[config.mk]
export PLATFORM = ihp-sg13g2
export DESIGN_NAME = spi_lcd_rx
export DESIGN_NICKNAME = d
export VERILOG_FILES = /design/src/rtl/spi_lcd_rx.sv
export SDC_FILE = /design/constraint.sdc
export NUM_CORES = 1
export LEC_CHECK = 0
export BUFFER_PORTS_ARGS = -buffer_cell sg13g2_buf_2
export CAP_MARGIN = 20
export CORE_MARGIN = 24
export CORE_UTILIZATION = 59
export CTS_CLUSTER_DIAMETER = 60
export DETAILED_ROUTE_END_ITERATION = 10
export GPL_TIMING_DRIVEN = 0
export HOLD_SLACK_MARGIN = 0.03
export PLACE_DENSITY = 0.92
export SYNTH_ARGS = -nofsm -noshare
export SYNTH_HDL_FRONTEND = slang
export SYNTH_SLANG_ARGS = --single-unit
[constraint.sdc]
create_clock -name i_clk -period 1.7 [get_ports i_clk]
set_input_delay 0.34 -clock i_clk [delete_from_list [all_inputs] [get_ports i_clk]]
set_output_delay 0.34 -clock i_clk [all_outputs]
set_load 0.02 [all_outputs]
[src/rtl/spi_lcd_rx.sv]
// spi_lcd_rx: display-side SPI responder for loopback self-test of the picture path.
// It decodes the 4-wire display stream (CS, DC, MOSI, SCLK mode 0) and tracks the
// CASET/RASET windows. Under RAMWR it emits one addressed 24-bit pixel for every
// 3 data bytes.
// Ports:
//   i_clk, i_rst_n       system clock (>= 4x SCLK), async active-low reset
//   i_sclk, i_cs, i_dc,  raw SPI inputs (CS active low, DC 0=command 1=data)
//   i_mosi
//   o_px_valid           one-cycle pixel write pulse with o_px_x/o_px_y/o_px_rgb
//   o_cmd_valid, o_cmd   one-cycle pulse per command byte, last command byte
//   o_frame_done         pulses with the pixel written at (XE,YE)
module spi_lcd_rx #(
  parameter int unsigned COL_MAX = 239,
  parameter int unsigned ROW_MAX = 319,
  parameter int unsigned AW      = 12
) (
  input  logic          i_clk,
  input  logic          i_rst_n,
  input  logic          i_sclk,
  input  logic          i_cs,
  input  logic          i_dc,
  input  logic          i_mosi,
  output logic          o_px_valid,
  output logic [AW-1:0] o_px_x,
  output logic [AW-1:0] o_px_y,
  output logic [23:0]   o_px_rgb,
  output logic          o_cmd_valid,
  output logic [7:0]    o_cmd,
  output logic          o_frame_done
);

  localparam logic [2:0] S_IDLE  = 3'd0;
  localparam logic [2:0] S_CASET = 3'd1;
  localparam logic [2:0] S_RASET = 3'd2;
  localparam logic [2:0] S_RAMWR = 3'd3;
  localparam logic [2:0] S_OTHER = 3'd4;

  // Two-stage synchronizers plus one aligned stage carrying the registered SCLK rise
  logic [1:0] sclk_sync, cs_sync, dc_sync, mosi_sync;
  logic       sclk_d, rise_q, cs_q, dc_q, mosi_q;

  always_ff @(posedge i_clk or negedge i_rst_n) begin
    if (!i_rst_n) begin
      sclk_sync <= 2'b00;
      cs_sync   <= 2'b11;
      dc_sync   <= 2'b00;
      mosi_sync <= 2'b00;
      sclk_d    <= 1'b0;
      rise_q    <= 1'b0;
      cs_q      <= 1'b1;
      dc_q      <= 1'b0;
      mosi_q    <= 1'b0;
    end else begin
      sclk_sync <= {sclk_sync[0], i_sclk};
      cs_sync   <= {cs_sync[0], i_cs};
      dc_sync   <= {dc_sync[0], i_dc};
      mosi_sync <= {mosi_sync[0], i_mosi};
      sclk_d    <= sclk_sync[1];
      rise_q    <= sclk_sync[1] & ~sclk_d;
      cs_q      <= cs_sync[1];
      dc_q      <= dc_sync[1];
      mosi_q    <= mosi_sync[1];
    end
  end

  // Byte assembly; deselect drops partial bits, but decode context survives
  logic [2:0] bit_cnt;
  logic [6:0] shreg;
  logic       byte_vld, byte_dc;
  logic [7:0] byte_q;

  always_ff @(posedge i_clk or negedge i_rst_n) begin
    if (!i_rst_n) begin
      bit_cnt  <= 3'd0;
      shreg    <= 7'd0;
      byte_vld <= 1'b0;
      byte_dc  <= 1'b0;
      byte_q   <= 8'd0;
    end else begin
      byte_vld <= 1'b0;
      if (cs_q) begin
        bit_cnt <= 3'd0;
      end else if (rise_q) begin
        shreg   <= {shreg[5:0], mosi_q};
        bit_cnt <= bit_cnt + 3'd1;
        if (bit_cnt == 3'd7) begin
          byte_vld <= 1'b1;
          byte_q   <= {shreg, mosi_q};
          byte_dc  <= dc_q;
        end
      end
    end
  end

  // Decode state
  logic [2:0]    state, state_n;
  logic [AW-1:0] xs, xe, ys, ye, x, y;
  logic [AW-1:0] xs_n, xe_n, ys_n, ye_n, x_n, y_n;
  logic [1:0]    idx, idx_n, phase, phase_n;
  logic [7:0]    r_q, g_q, r_n, g_n;
  logic          px_valid_n, cmd_valid_n, frame_done_n;
  logic [AW-1:0] px_x_n, px_y_n;
  logic [23:0]   px_rgb_n;
  logic [7:0]    cmd_n;
  logic [15:0]   xs16, xe16, ys16, ye16;

  assign xs16 = 16'(xs);
  assign xe16 = 16'(xe);
  assign ys16 = 16'(ys);
  assign ye16 = 16'(ye);

  always_ff @(posedge i_clk or negedge i_rst_n) begin
    if (!i_rst_n) begin
      state        <= S_IDLE;
      xs           <= '0;
      xe           <= AW'(COL_MAX);
      ys           <= '0;
      ye           <= AW'(ROW_MAX);
      x            <= '0;
      y            <= '0;
      idx          <= 2'd0;
      phase        <= 2'd0;
      r_q          <= 8'd0;
      g_q          <= 8'd0;
      o_px_valid   <= 1'b0;
      o_px_x       <= '0;
      o_px_y       <= '0;
      o_px_rgb     <= 24'd0;
      o_cmd_valid  <= 1'b0;
      o_cmd        <= 8'd0;
      o_frame_done <= 1'b0;
    end else begin
      state        <= state_n;
      xs           <= xs_n;
      xe           <= xe_n;
      ys           <= ys_n;
      ye           <= ye_n;
      x            <= x_n;
      y            <= y_n;
      idx          <= idx_n;
      phase        <= phase_n;
      r_q          <= r_n;
      g_q          <= g_n;
      o_px_valid   <= px_valid_n;
      o_px_x       <= px_x_n;
      o_px_y       <= px_y_n;
      o_px_rgb     <= px_rgb_n;
      o_cmd_valid  <= cmd_valid_n;
      o_cmd        <= cmd_n;
      o_frame_done <= frame_done_n;
    end
  end

  // Next-state: one step per completed byte
  always_comb begin
    state_n      = state;
    xs_n         = xs;
    xe_n         = xe;
    ys_n         = ys;
    ye_n         = ye;
    x_n          = x;
    y_n          = y;
    idx_n        = idx;
    phase_n      = phase;
    r_n          = r_q;
    g_n          = g_q;
    px_valid_n   = 1'b0;
    px_x_n       = o_px_x;
    px_y_n       = o_px_y;
    px_rgb_n     = o_px_rgb;
    cmd_valid_n  = 1'b0;
    cmd_n        = o_cmd;
    frame_done_n = 1'b0;
    if (byte_vld) begin
      if (!byte_dc) begin
        cmd_n       = byte_q;
        cmd_valid_n = 1'b1;
        idx_n       = 2'd0;
        phase_n     = 2'd0;
        case (byte_q)
          8'h2A:   state_n = S_CASET;
          8'h2B:   state_n = S_RASET;
          8'h2C: begin
            state_n = S_RAMWR;
            x_n     = xs;
            y_n     = ys;
          end
          default: state_n = S_OTHER;
        endcase
      end else begin
        case (state)
          S_CASET, S_RASET: begin
            // Window coordinates are 16-bit big-endian on the wire, kept to AW bits
            if (state == S_CASET) begin
              case (idx)
                2'd0:    xs_n = AW'({byte_q, xs16[7:0]});
                2'd1:    xs_n = AW'({xs16[15:8], byte_q});
                2'd2:    xe_n = AW'({byte_q, xe16[7:0]});
                default: xe_n = AW'({xe16[15:8], byte_q});
              endcase
            end else begin
              case (idx)
                2'd0:    ys_n = AW'({byte_q, ys16[7:0]});
                2'd1:    ys_n = AW'({ys16[15:8], byte_q});
                2'd2:    ye_n = AW'({byte_q, ye16[7:0]});
                default: ye_n = AW'({ye16[15:8], byte_q});
              endcase
            end
            idx_n = idx + 2'd1;
            if (idx == 2'd3) state_n = S_IDLE;
          end
          S_RAMWR: begin
            case (phase)
              2'd0: begin
                r_n     = byte_q;
                phase_n = 2'd1;
              end
              2'd1: begin
                g_n     = byte_q;
                phase_n = 2'd2;
              end
              default: begin
                px_valid_n = 1'b1;
                px_x_n     = x;
                px_y_n     = y;
                px_rgb_n   = {r_q, g_q, byte_q};
                phase_n    = 2'd0;
                // >= keeps an inverted window to one pixel per row / frame
                if (x >= xe) begin
                  x_n = xs;
                  if (y >= ye) begin
                    y_n          = ys;
                    frame_done_n = 1'b1;
                  end else begin
                    y_n = y + AW'(1);
                  end
                end else begin
                  x_n = x + AW'(1);
                end
              end
            endcase
          end
          default: ;
        endcase
      end
    end
  end

endmodule

## Yosys cells after proc, flatten, opt, wreduce, memory -nomap -nowiden

Index checks and enable logic that the tools add are counted.

- Flip-flop bits (word level): 187
- Bits of input ports: 6
- Output and inout bits: 59

- Add/sub/neg operators: 4
- Magnitude comparators: 2
- Equal/unequal tests: 16
- Multiplexer cells: 39
- Bitwise gates (word level): 10
- Reduce and logical (&&, ||, !) cells: 26

Operators with widths:

| operator | number |
|---|---|
| $mux W12 | 11 |
| $pmux W12 S2 | 2 |
| $reduce_and A6 Y1 | 8 |
| $add A12 B1 Y12 const B | 2 |
| $eq A8 B6 Y1 const B | 3 |
| $ge A12 B12 Y1 | 2 |
| $reduce_and A4 Y1 | 4 |
| $mux W1 | 15 |
| $mux W3 | 5 |
| $not A1 Y1 | 9 |
| $pmux W3 S3 | 1 |
| $mux W2 | 4 |
| $ne A2 B1 Y1 const B | 4 |
| $reduce_and A2 Y1 | 4 |
| $eq A3 B2 Y1 const B | 2 |
| $reduce_and A3 Y1 | 2 |
| $reduce_or A2 Y1 | 3 |
| $reduce_and A5 Y1 | 1 |
| $eq A2 B1 Y1 const B | 2 |
| $eq A2 B2 Y1 const B | 2 |
| $logic_not A2 Y1 | 2 |
| $pmux W2 S2 | 1 |
| $reduce_bool A2 Y1 | 2 |
| $add A3 B1 Y3 const B | 1 |
| other kinds (5) | 5 |

## Depth between registers and ports, before layout

Gate-level depths: netlist (run 1).

- Word-level depth: 7
- Mapped depth: 12
- Mapped depth without buffers: 8

## Worst setup path after synthesis (run 1)

OpenSTA, ideal clock, no wires.

- Kind: reg2reg
- Start point: register x[1]
- End point: register y[4]
- Setup time: 0.127 ns
- Arrival time: 1.252 ns
- Slack: 0.321 ns
- Stages on the path, launching flop included: 12
- Path buffers: 3
- Cell sequence: dfrbpq_1 -> buf_8 -> nor2_2 -> a21oi_2 -> a21oi_1 -> or3_1 -> a221oi_1 -> or3_1 -> buf_8 -> buf_16 -> nand3_1 -> a22oi_1

- Longest elaborated chain between the ends: 3

RTL lines:

| what | line | source |
|---|---|---|
| from (decl) | 97 | `logic [AW-1:0] xs, xe, ys, ye, x, y;` |
| from (signal assigned) | 138 | `x <= x_n;` |
| $ge A12 B12 Y1 | 229 | `if (x >= xe) begin` |
| $ne A2 B1 Y1 (no line) | n/a |  |
| $reduce_and A5 Y1 (no line) | n/a |  |
| to (signal assigned) | 139 | `y <= y_n;` |
| to (decl) | 97 |  |

Every way passes these cells.
A chain may end at the register's enable or synchronous reset.

## Worst setup path in the final report (run 1)

- Start point: register x[0]
- End point: register x[1]

- Longest elaborated chain between the ends: 5

RTL lines:

| what | line | source |
|---|---|---|
| $add A12 B1 Y12 / $ge A12 B12 Y1 (equally long branches) | 238, 229 |  |
| $mux W12 * | 229 |  |
| $mux W12 * | 213 | `case (phase)` |
| $mux W12 * | 191 | `case (state)` |
| $mux W12 * | 175 | `if (!byte_dc) begin` |

Every way passes the cells marked *; elsewhere a longest branch is shown, timed or not. The select of a mux whose other input is x is not followed.

==> metrics.md, run 1 <==
| Metric | Value |
|---|---|
| Final WS setup | -0.150 ns |
| Register name with the most flops | o_px_rgb |
| Avg Synthesized Cell Area | 20.9 µm² |
| Largest register FFs | 24 |
| Vias after detailed routing | 6571 |
| Unique cell type count in the Yosys netlist | 38 |
| ANT cells | 0 |
| Wirelength per Cell | 35.1 µm |
| Mux share of post-synthesis cell area | 0.139 |
| Net Sw Frac | 0.144 |
| PD cells | 566 mW/mm² |
| First-pass GRT wire length | 46.2 mm |
| Synthesized-area fraction occupied by ao, oa, aoi and oai cells | 0.0858 |
| Clk buf depth | 3 |
| Max_cap viols | 0 |
| H-tree depth | 5 |
| Area grow syn2layout | 20.7% |
| Fraction of layout cells with a size suffix above 1 | 0.207 |
| Vias in the first global route | 6240 |
| Clock root buffer | buf_8 |
| Violated checks | fanout limit, setup timing |
| Hold Crit Class | input port to register |
| Pins over their fanout limit | 1 |
| CTS tree | built |
| Final Power | 0.0104 W |
| Psw | 0.00150 W |
| Total wire length | roughly 33 mm |
| Io pins | 65 |
| CTS Buf Count | 49 |
| Crit path buffers/inverters | 6 |
| Die area | ~0.044 mm² |
| DRC viols | 0 |
| Leak Pwr | 580 nW |
| Antenna-violating nets left | 0 |
| CP Data Required Time | 1.93 ns |
| Most common cell type on the critical path | buf_8 |
| Crit-path max FO | 8 |
| DR iter-0 viols | roughly 470 |
| Initial Util | 0.613 |
| GRT Residual Overflow | 0 |
| Status | finished, violations left |
| FMAX | 540 MHz |
| Gr usage total | 0.0938 |
| Worst-margin pin slew | 0.411 ns |
| P_int | 0.00890 W |
| Unrepaired setup endpoints after global routing | true |
| Cell count after synthesis | roughly 730 |
| Critical path launch point type | register |
| Die height | 209 µm |
| Synth warn | 1 |
| Tapcells | 0 |
| Crit share post-route | 1.09 |
| Post-synthesis simple-gate area fraction | 0.104 |
| Post-DP HPWL | 20.6 mm |
| Die X-Extent | 209 µm |
| Syn nets | between 700 and 800 |
| Vias/cell | 7.01 |
| Initial antenna violation count | 0 |
| Slowest cell on the critical path | dfrbpq_2 |
| Sequential share of the synthesized area | 0.601 |
| CP Class | register to register |
| WP data arrival | 2.08 ns |
| Seq pwr share | 0.586 |
| WHS | roughly 0.061 ns |
| Final setup fails | 21 |
| Largest family of logic cells by synthesized area | multiplexers |
| Mapped Area | between 0.015 and 0.02 mm² |
| Reg clk slew, reported paths | about 0.03 ns |
| I/O Buffers | 64 |
| Crit path time final | 1.85 ns |
| CP endpoint kind | register |
| Slew margin rel. | 0.836 |
| Delay-heaviest family, CP | buffers and inverters |
| Largest net degree at the start of global routing | 17 |
| Internal reg-to-reg setup slack | -0.15 ns |
| Final cell count without fillers | about 940 |
| Combinational Power Share | 0.012 |
| Final Hold Viols | 0 |
| Max incr delay on CP | 0.18 ns |
| TritonCTS Sinks | 187 |
| Synth Register Bits | 187 |
| Hold path cells | 1 |
| Post-CTS Hold Fix Bufs | 0 |
| Clk_skew | around 0.012 ns |
| R2R depth | 14 |
| Dpl cells | 858 |
| VDD IR max | 0.0180 V |
| Nets | about 940 |
| RR Startpoint | x[0] |
| Slew Limit Fails | 0 |
| Later-pin clock latency in the skew report | ~0.37 ns |
| TritonRoute pass-1 iters | 5 |
| Fin util | 0.740 |
| Row cnt | 41 |
| Min-Delay Endpoint | sclk_sync[0] |
| Clock share of power | 0.402 |
| Terminus of the critical flop-to-flop path | x[1] |
| Core Box Area | approximately 0.025 mm² |
| GPL Wtd Cong | 0.496 |
| Crit-path cells | buf_8 > nor2_1 > nand3_1 > a21oi_1 > or3_1 > a221oi_1 > buf_2 > or3_1 > buf_8 > buf_16 > buf_16 > buf_8 > o21ai_1 > a22oi_1 |
| XOR/XNOR share of the synthesized area | 0.00572 |
| HP Start | i_sclk |
[timing repair]
action,in CTS,in global routing
gates resized for setup,40,30
pin swaps,13,43
endpoints found under the setup margin,34,59
setup buffers,8,21
[cell usage in the layout (no fill, tap or decap), types with 2 or more instances in the layout]
cell / instances
a21oi_1: 23
nor2_1: 43
nor2_2: 4
or2_1: 5
xnor2_1: 5
inv_2: 2
a22oi_1: 21
inv_1: 52
and2_1: 12
nand2_2: 3
a21oi_2: 2
nor2b_1: 5
dfrbpq_2: 8
buf_16: 22
a221oi_1: 10
nor3_2: 6
and3_1: 2
buf_8: 48
buf_4: 12
buf_2: 81
dfrbpq_1: 179
nand4_1: 10
buf_1: 98
mux2_1: 116
nor3_1: 5
or3_1: 3
o21ai_1: 69
nand2b_1: 7
a21o_1: 6
nand2_1: 41
nand3b_1: 3
nand3_1: 26
[logic make-up (layout without fill, tap and decap cells)]
family	count (synthesis)	in the layout
xor+xnor	6	6
mux	117	117
flops	187	187
simple gates	181	181
buf+inv	106	316
compound gates	131	131
[power by group through the flow]
| stage | Sequential [W] | Combinational [W] | Clock [W] |
|---|---|---|---|
| after global routing | 0.00610 | 0.000136 | 0.00435 |
| final | 0.00610 | 0.000126 | 0.00418 |
| after CTS | 0.00610 | 0.000126 | 0.00416 |
| after floorplan | 0.00613 | 0.0000406 | 0 |
| after detailed placement | 0.00614 | 0.000121 | 0 |
| after global placement | 0.00616 | 0.0000987 | 0 |
[final cells by class]
cell class,count,area [µm²]
timing repair buffer,159,1560
multi-input combinational,435,5150
clock buffer,49,1500
sequential,187,9180
buffer,53,688
fill,868,6460
inverter,50,281
clock inverter,5,27.2
[through the flow]
step / setup TNS (ns) / instance area [µm²] / setup WS (ns)
5_1_grt: -3.34 / 18400 / -0.222
4_1_cts: 0 / 18100 / 0.0000449
3_5_place_dp: -15.21 / 16300 / -0.649
3_3_place_gp: -186.86 / 15800 / -1.06
2_1_floorplan: 0 / 15200 / 0.321
6_report: -1.13 / 18400 / -0.150
[synthesized netlist by cell type (all sizes together)]
library cell    n  area, µm²
a21o            6       76.2
a21oi          25        232
a221oi         10        145
a22oi          21        228
and2           12        109
and3            2       25.4
and4            2       30.8
buf            56        697
dfrbpq        187       9160
inv            50        274
mux2          117       2120
nand2          44        327
nand2b          8       72.6
nand3          26        236
nand3b          3       38.1
nand4          10        109
nor2           47        345
nor2b           5       45.4
nor3           11        122
nor4            1       10.9
o21ai          69        626
or2             6       56.2
or3             3       38.1
or4             1       16.3
xnor2           5       72.6
xor2            1       14.5
[worst register-to-register path, stage delays in order (launching register included)]
cell,delay [ns]
dfrbpq_2,0.18
buf_8,0.08
nor2_1,0.06
nand3_1,0.15
a21oi_1,0.14
or3_1,0.12
a221oi_1,0.11
buf_2,0.12
or3_1,0.17
buf_8,0.09
buf_16,0.08
buf_16,0.08
buf_8,0.08
o21ai_1,0.15
a22oi_1,0.12
[worst max path at each step]
stage,from,endpoint,slack [ns],cells after the start
floorplan,x[1],y[4],0.32,11
global placement,i_rst_n,o_px_x[6],-1.06,1
detailed placement,byte_q[5],y[10],-0.65,13
CTS,x[1],y[10],0.00004,13
global route,x[0],x[1],-0.22,14
finish,x[0],x[1],-0.15,14
[per-layer routing]
metal   GRT usage  wire length, µm  vias up
Metal1          -                -     3086
Metal2      0.232            16600     3060
Metal3      0.146            13500      403
Metal4    0.00605             2610       22
Metal5          0              201        -
No activity file was read; power rests on OpenSTA's default activity.
==> run 2, diff against run 1 <==
- ABC_AREA: unset -> 1
==> run 2 against run 1 <==
  * The run ends with fanout limit unresolved
  * Die area fell by 1.2%
  * Area after synthesis down 1.5%
  * Cell count rose by 14%
  * Setup slack improved by 0.21 ns
  * Worst hold slack improved by 0.0085 ns
  * Largest cell class unchanged
  * Largest power group unchanged
  * Highest routed layer unchanged
==> metrics.md, run 2 <==
| Metric | Value |
|---|---|
| Status | finished, violations left |
| Violated checks | fanout limit |
| Crit-path max FO | 8 |
| DR iter-0 viols | 544 |
| Area grow syn2layout | 19.0% |
| Vias in the first global route | 6785 |
| GRT Residual Overflow | 0 |
| Final WS setup | 0.0555 ns |
| Unique cell type count in the Yosys netlist | 29 |
| Fillers | between 900 and 1000 |
| Later-pin clock latency in the skew report | 0.38 ns |
| Clk_skew | around 0.0073 ns |
| Crit share post-route | 0.967 |
| HP Start | i_cs |
| Top-count cell post-synth | nand2_1 |
| Main area contributors after synthesis | dfrbpq_1 (61%), nand2_1 (12%), o21ai_1 (7.2%) |
| Slew margin rel. | 0.875 |
| Initial antenna violation count | 0 |
| Clock share of power | 0.401 |
| Tapcells | 0 |
| Design area | 0.0178 mm² |
| Final setup fails | 0 |
| Commonest non-fill, non-tap cells in the layout | nand2_1 (247), dfrbpq_1 (183), o21ai_1 (119) |
| WHS | 0.0694 ns |
| Combinational Power Share | 0.014 |
| Leak Pwr | about 580 nW |
| Slowest cell on the critical path | dfrbpq_1 |
| Mapped Area | 0.0150 mm² |
| Most common cell after layout, fill and taps aside | nand2_1 |
| Net Sw Frac | 0.145 |
| R2R depth | 15 |
| Sequential share of the synthesized area | 0.611 |
| Largest net degree at the start of global routing | 17 |
| Psw | 0.00152 W |
| WP data arrival | 1.90 ns |
| Register name with the most flops | o_px_rgb |
| Cell count after synthesis | 866 |
| Total wire length | 31.0 mm |
| Nets | 1068 |
| Most common cell type on the critical path | nand2_1 |
| VDD IR max | 0.0179 V |
| Post-DP Area | 0.0161 mm² |
| Fraction of layout cells with a size suffix above 1 | 0.157 |
| CP endpoint kind | register |
| Clk buf depth | 3 |
| P_int | 0.00893 W |
| CTS Buf Count | 49 |
| Critical path launch point type | register |
| Core Box Area | between 0.02 and 0.025 mm² |
| FMAX | 608 MHz |
| Final cell count without fillers | between 1000 and 1500 |
| Post-DP HPWL | approximately 22 mm |
| Die X-Extent | 207 µm |
| Pins over their fanout limit | 1 |
| Row cnt | 41 |
| H-tree depth | 5 |
| Synth top cells by count | nand2_1 (249), dfrbpq_1 (187), o21ai_1 (119) |
| Vias after detailed routing | just under 7000 |
| Synthesized-area fraction occupied by ao, oa, aoi and oai cells | 0.0872 |
| Post-synthesis simple-gate area fraction | 0.206 |
| Worst-margin pin slew | 0.312 ns |
| Reg clk slew, reported paths | 0.03 ns |
| RR Startpoint | state[2] |
| Min-Delay Endpoint | cs_sync[0] |
| Clock root buffer | buf_8 |
| Vias/cell | 6.54 |
| CP Data Required Time | 1.96 ns |
| Crit path buffers/inverters | 6 |
| GPL Wtd Cong | 0.481 |
| Largest register FFs | 24 |
| Seq pwr share | 0.585 |
| Synth warn | 1 |
| Dpl cells | 998 |
| Max incr delay on CP | ~0.18 ns |
| Post-synth top flop | dfrbpq_1 |
| Slew Limit Fails | 0 |
| Pre-CTS setup slack | -0.201 ns |
| Hold path cells | 2 |
| Gr usage total | 0.0969 |
| Avg Synthesized Cell Area | approximately 17 µm² |
| Synth area leader | dfrbpq_1 |
| Final Hold Viols | 0 |
| Delay-heaviest family, CP | simple AND/OR/NAND/NOR gates |
| First-pass GRT wire length | 47.4 mm |
| CTS tree | built |
| CP Class | register to register |
| Mux share of post-synthesis cell area | 0.0327 |
| Die height | 207 µm |
| Die area | 0.0430 mm² |
| TritonRoute pass-1 iters | 4 |
| Terminus of the critical flop-to-flop path | y[8] |
| I/O Buffers | 64 |
| XOR/XNOR share of the synthesized area | 0.0126 |
| ANT cells | 0 |
| Initial Util | 0.607 |
| Max_cap viols | 0 |
| Syn nets | 872 |
| Final Power | 0.0104 W |
| Antenna-violating nets left | 0 |
| TritonCTS Sinks | between 150 and 200 |
| PD cells | just under 600 mW/mm² |
| Synth Register Bits | between 150 and 200 |
| DRC viols | 0 |
| Largest family of logic cells by synthesized area | simple AND/OR/NAND/NOR gates |
| Wirelength per Cell | 29.1 µm |
| Io pins | 65 |
| Crit path time final | 1.64 ns |
| Crit-path cells | inv_1 > nand3_1 > nand3_1 > nand2_1 > nor2_1 > buf_2 > buf_4 > nor2_2 > nor2b_2 > nand2_2 > inv_4 > buf_16 > buf_4 > nand2_1 > nand2_1 |
| Hold Crit Class | input port to register |
| Post-synth top area share | 0.611 |
| Internal reg-to-reg setup slack | 0.06 ns |
run 2: cell families after synthesis:
group | Yosys count
AND/OR/NAND/NOR | 389
multiplexers | 27
buffers and inverters | 107
flip-flops | 187
AO/OA/AOI/OAI | 143
XOR/XNOR | 13
run 2: repair_timing:
item / 4_1_cts / 5_1_grt
setup buffers: 3 / 7
resized for setup: 10 / 27
hold buffers: 0 / 3
hold endpoints to repair: 0 / 3
setup endpoints to repair: 38 / 49
pin swaps: 2 / 7
run 2: worst max-delay path by stage:
stage / startpoint / endpoint / slack (ns) / cells after the start
4_1_cts: state[1] / y[8] / 0.0008 / 15
5_1_grt: state[1] / x[11] / -0.03 / 15
6_report: state[2] / y[8] / 0.06 / 15
2_1_floorplan: y[1] / y[11] / 0.30 / 11
3_5_place_dp: byte_dc / o_px_rgb[2] / -0.20 / 11
3_3_place_gp: i_rst_n / x[0] / -1.04 / 1
run 2: worst register-to-register path, stage by stage, from the launching register on:
cell	delay [ns]
dfrbpq_1	0.18
inv_1	0.07
nand3_1	0.14
nand3_1	0.07
nand2_1	0.09
nor2_1	0.07
buf_2	0.11
buf_4	0.13
nor2_2	0.07
nor2b_2	0.14
nand2_2	0.13
inv_4	0.06
buf_16	0.07
buf_4	0.11
nand2_1	0.06
nand2_1	0.04
run 2: power groups by stage:
stage                     Sequential (W)  Clock (W)  Combinational [W]
after floorplan                  0.00615          0          0.0000505
after CTS                        0.00611    0.00421           0.000139
after global placement           0.00619          0           0.000112
final                            0.00611    0.00419           0.000142
after global routing             0.00612    0.00441           0.000158
after detailed placement         0.00616          0           0.000138
run 2: per-layer routing:
metal / routed length (µm) / share of wire / track usage
Metal2: 15800 / 0.51 / 0.252
Metal3: 12700 / 0.41 / 0.138
Metal4: 2440 / 0.079 / 0.0116
Metal5: 8 / 0.00026 / 0
run 2: layout make-up:
type                       count  area, µm²  area share
sequential                   187       9170       0.514
multi-input combinational    572       5100       0.286
clock buffer                  49       1500      0.0843
timing repair buffer         145       1260      0.0708
buffer                        43        414      0.0232
inverter                      64        365      0.0204
clock inverter                 5       27.2     0.00153
run 2: stage by stage:
stage               TNS [ns]   util
global route         -0.0619  0.722
CTS                        0  0.714
finish                     0  0.722
global placement     -188.17  0.631
detailed placement     -3.88  0.651
floorplan                  0      -
==> run 3, diff against run 2 <==
- SETUP_SLACK_MARGIN: unset -> 0.1
==> run 3 against run 2 <==
  * The flow still finishes with violations (fanout limit)
  * Sequential cell count is the same
  * Sequential power is essentially flat
  * Clock-buffer cell count is the same
  * Global-route usage grew 0.068 points
  * Clock skew grew 0.0035 ns
  * Clock power is essentially flat
  * Non-clock buffer count grew 13
  * Wire length grew 4.0%
  * Die area is the same
  * Largest cell class unchanged
==> metrics.md, run 3 (synthesis results as in run 2) <==
| Metric | Value |
|---|---|
| Clk_skew | roughly 0.011 ns |
| Final setup fails | 0 |
| Antenna-violating nets left | 0 |
| DR iter-0 viols | 640 |
| Clk buf depth | 3 |
| Dpl cells | 998 |
| DRC viols | 0 |
| HP Start | i_cs |
| Psw | 0.00152 W |
| Die height | 207 µm |
| Clock root buffer | buf_8 |
| I/O Buffers | 64 |
| Row cnt | 41 |
| WP data arrival | 1.93 ns |
| Commonest non-fill, non-tap cells in the layout | nand2_1 (238), dfrbpq_1 (179), o21ai_1 (119) |
| Terminus of the critical flop-to-flop path | y[4] |
| CP Class | register to register |
| Gr usage total | 0.0976 |
| Core Box Area | 0.0247 mm² |
| Hold path cells | 2 |
| Later-pin clock latency in the skew report | 0.38 ns |
| Post-DP Area | 0.0161 mm² |
| Final cell count without fillers | 1078 |
| Vias after detailed routing | 7169 |
| WL Metal2 | 16.3 mm |
| Final Power | between 0.01 and 0.015 W |
| Crit-path max FO | 8 |
| Slew Limit Fails | 0 |
| Internal reg-to-reg setup slack | around 0.026 ns |
| Crit share post-route | 0.984 |
| ANT cells | 0 |
| Most common cell after layout, fill and taps aside | nand2_1 |
| Min-Delay Endpoint | cs_sync[0] |
| Tapcells | 0 |
| R2R depth | 14 |
| Metal4 routed WL | 2.97 mm |
| Initial antenna violation count | 0 |
| RR Startpoint | state[2] |
| Critical path launch point type | register |
| Slew margin rel. | 0.878 |
| Reg clk slew, reported paths | 0.03 ns |
| TritonCTS Sinks | ~190 |
| Wirelength per Cell | 29.9 µm |
| Worst-margin pin slew | just over 0.3 ns |
| Status | finished, violations left |
| Max_cap viols | 0 |
| PD cells | 578 mW/mm² |
| Die X-Extent | 207 µm |
| Hold Crit Class | input port to register |
| FMAX | 598 MHz |
| VDD IR max | around 0.018 V |
| Final Hold Viols | 0 |
| Seq pwr share | 0.585 |
| Post-DP HPWL | approximately 22 mm |
| Fillers | 934 |
| TritonRoute pass-1 iters | 4 |
| DR WL Metal3 | 13.0 mm |
| CP endpoint kind | register |
| Total wire length | approximately 32 mm |
| Clock share of power | 0.402 |
| Net Sw Frac | 0.146 |
| GPL Wtd Cong | 0.481 |
| Crit path time final | 1.67 ns |
| Combinational Power Share | 0.014 |
| H-tree depth | 5 |
| Violated checks | fanout limit |
| Register name with the most flops | o_px_rgb |
| Max incr delay on CP | 0.19 ns |
| Area grow syn2layout | 20.6% |
| Setup TNS | 0 ns |
| P_int | roughly 0.0089 W |
| Crit-path cells | inv_1 > nand3_1 > nand3_1 > nand2_2 > nor2_1 > buf_2 > buf_8 > nor2_2 > nor2b_2 > nand2_2 > buf_8 > buf_4 > nand2_1 > nand2_1 |
| Pins over their fanout limit | 1 |
| CP Data Required Time | 1.96 ns |
| First-pass GRT wire length | roughly 48 mm |
| Vias in the first global route | 6788 |
| Largest register FFs | 24 |
| Largest net degree at the start of global routing | 17 |
| Vias/cell | around 6.7 |
| GRT Residual Overflow | 0 |
| Leak Pwr | between 500 and 600 nW |
| Design area | between 0.015 and 0.02 mm² |
| Unrepaired setup endpoints after global routing | true |
| Slowest cell on the critical path | dfrbpq_1 |
| Critical Path Start | state[2] |
| Nets | roughly 1100 |
| CTS tree | built |
| Fraction of layout cells with a size suffix above 1 | 0.174 |
| Initial Util | 0.607 |
| Die area | 0.0430 mm² |
| Fin util | 0.732 |
| Io pins | 65 |
| CTS Buf Count | 49 |
## run 3: changes by cell type in the layout (fill, tap and decap cells not counted)
cell / change
inv_2: +1
buf_4: -5
inv_1: -1
dfrbpq_1: -4
buf_1: +7
nor2_2: +1
buf_2: +3
dfrbpq_2: +4
nand2_1: -9
buf_8: +8
nor2_1: -1
nand2_2: +9
## run 3: final cells by class
class	instances	area, µm²	share of cell area
buffer	43	461	0.0255
sequential	187	9180	0.507
clock inverter	5	27.2	0.00151
multi-input combinational	572	5140	0.284
inverter	64	367	0.0203
timing repair buffer	158	1410	0.0780
clock buffer	49	1500	0.0832
## run 3: critical path, delay by kind of cell, from the launching register on
kind / cells / cell delay [ns]
buffers and inverters: 5 / 0.51
DFF: 1 / 0.19
and+or+nand+nor: 9 / 0.85
## run 3: layer usage
layer   vias up  GRT usage  share of wire
Metal1     3400          -              -
Metal2     3350      0.254           0.50
Metal3      415      0.139           0.40
Metal4        4     0.0115          0.092
Metal5        -          0        0.00071
## run 3: power by group through the flow
stage | registers [W] | logic, W | clock network, W
floorplan | 0.00615 | 0.0000505 | 0
detailed placement | 0.00616 | 0.000138 | 0
global placement | 0.00619 | 0.000112 | 0
CTS | 0.00611 | 0.000139 | 0.00421
finish | 0.00611 | 0.000143 | 0.00420
global route | 0.00612 | 0.000158 | 0.00440
## run 3: how the worst max path moves through the flow
stage,to,slack [ns],cells after the start
floorplan,y[11],0.30,11
global placement,x[0],-1.04,1
detailed placement,o_px_rgb[2],-0.20,11
CTS,o_px_rgb[2],0.09,11
global route,y[4],-0.03,14
finish,y[4],0.03,14
## run 3: metrics by stage
stage / hold slack, ns / setup slack (ns)
4_1_cts: 0.0356 / 0.0947
5_1_grt: 0.0374 / -0.0276
3_3_place_gp: 0.184 / -1.04
2_1_floorplan: 0.184 / 0.303
3_5_place_dp: 0.184 / -0.201
6_report: 0.0675 / 0.0264
## run 3: repair_timing
item,4_1_cts,5_1_grt
pin swaps,2,15
endpoints found under the setup margin,65,75
cloned,0,0
endpoints found under the hold margin,0,3
setup buffers,4,19
gates resized for setup,22,46
hold buffers,0,3
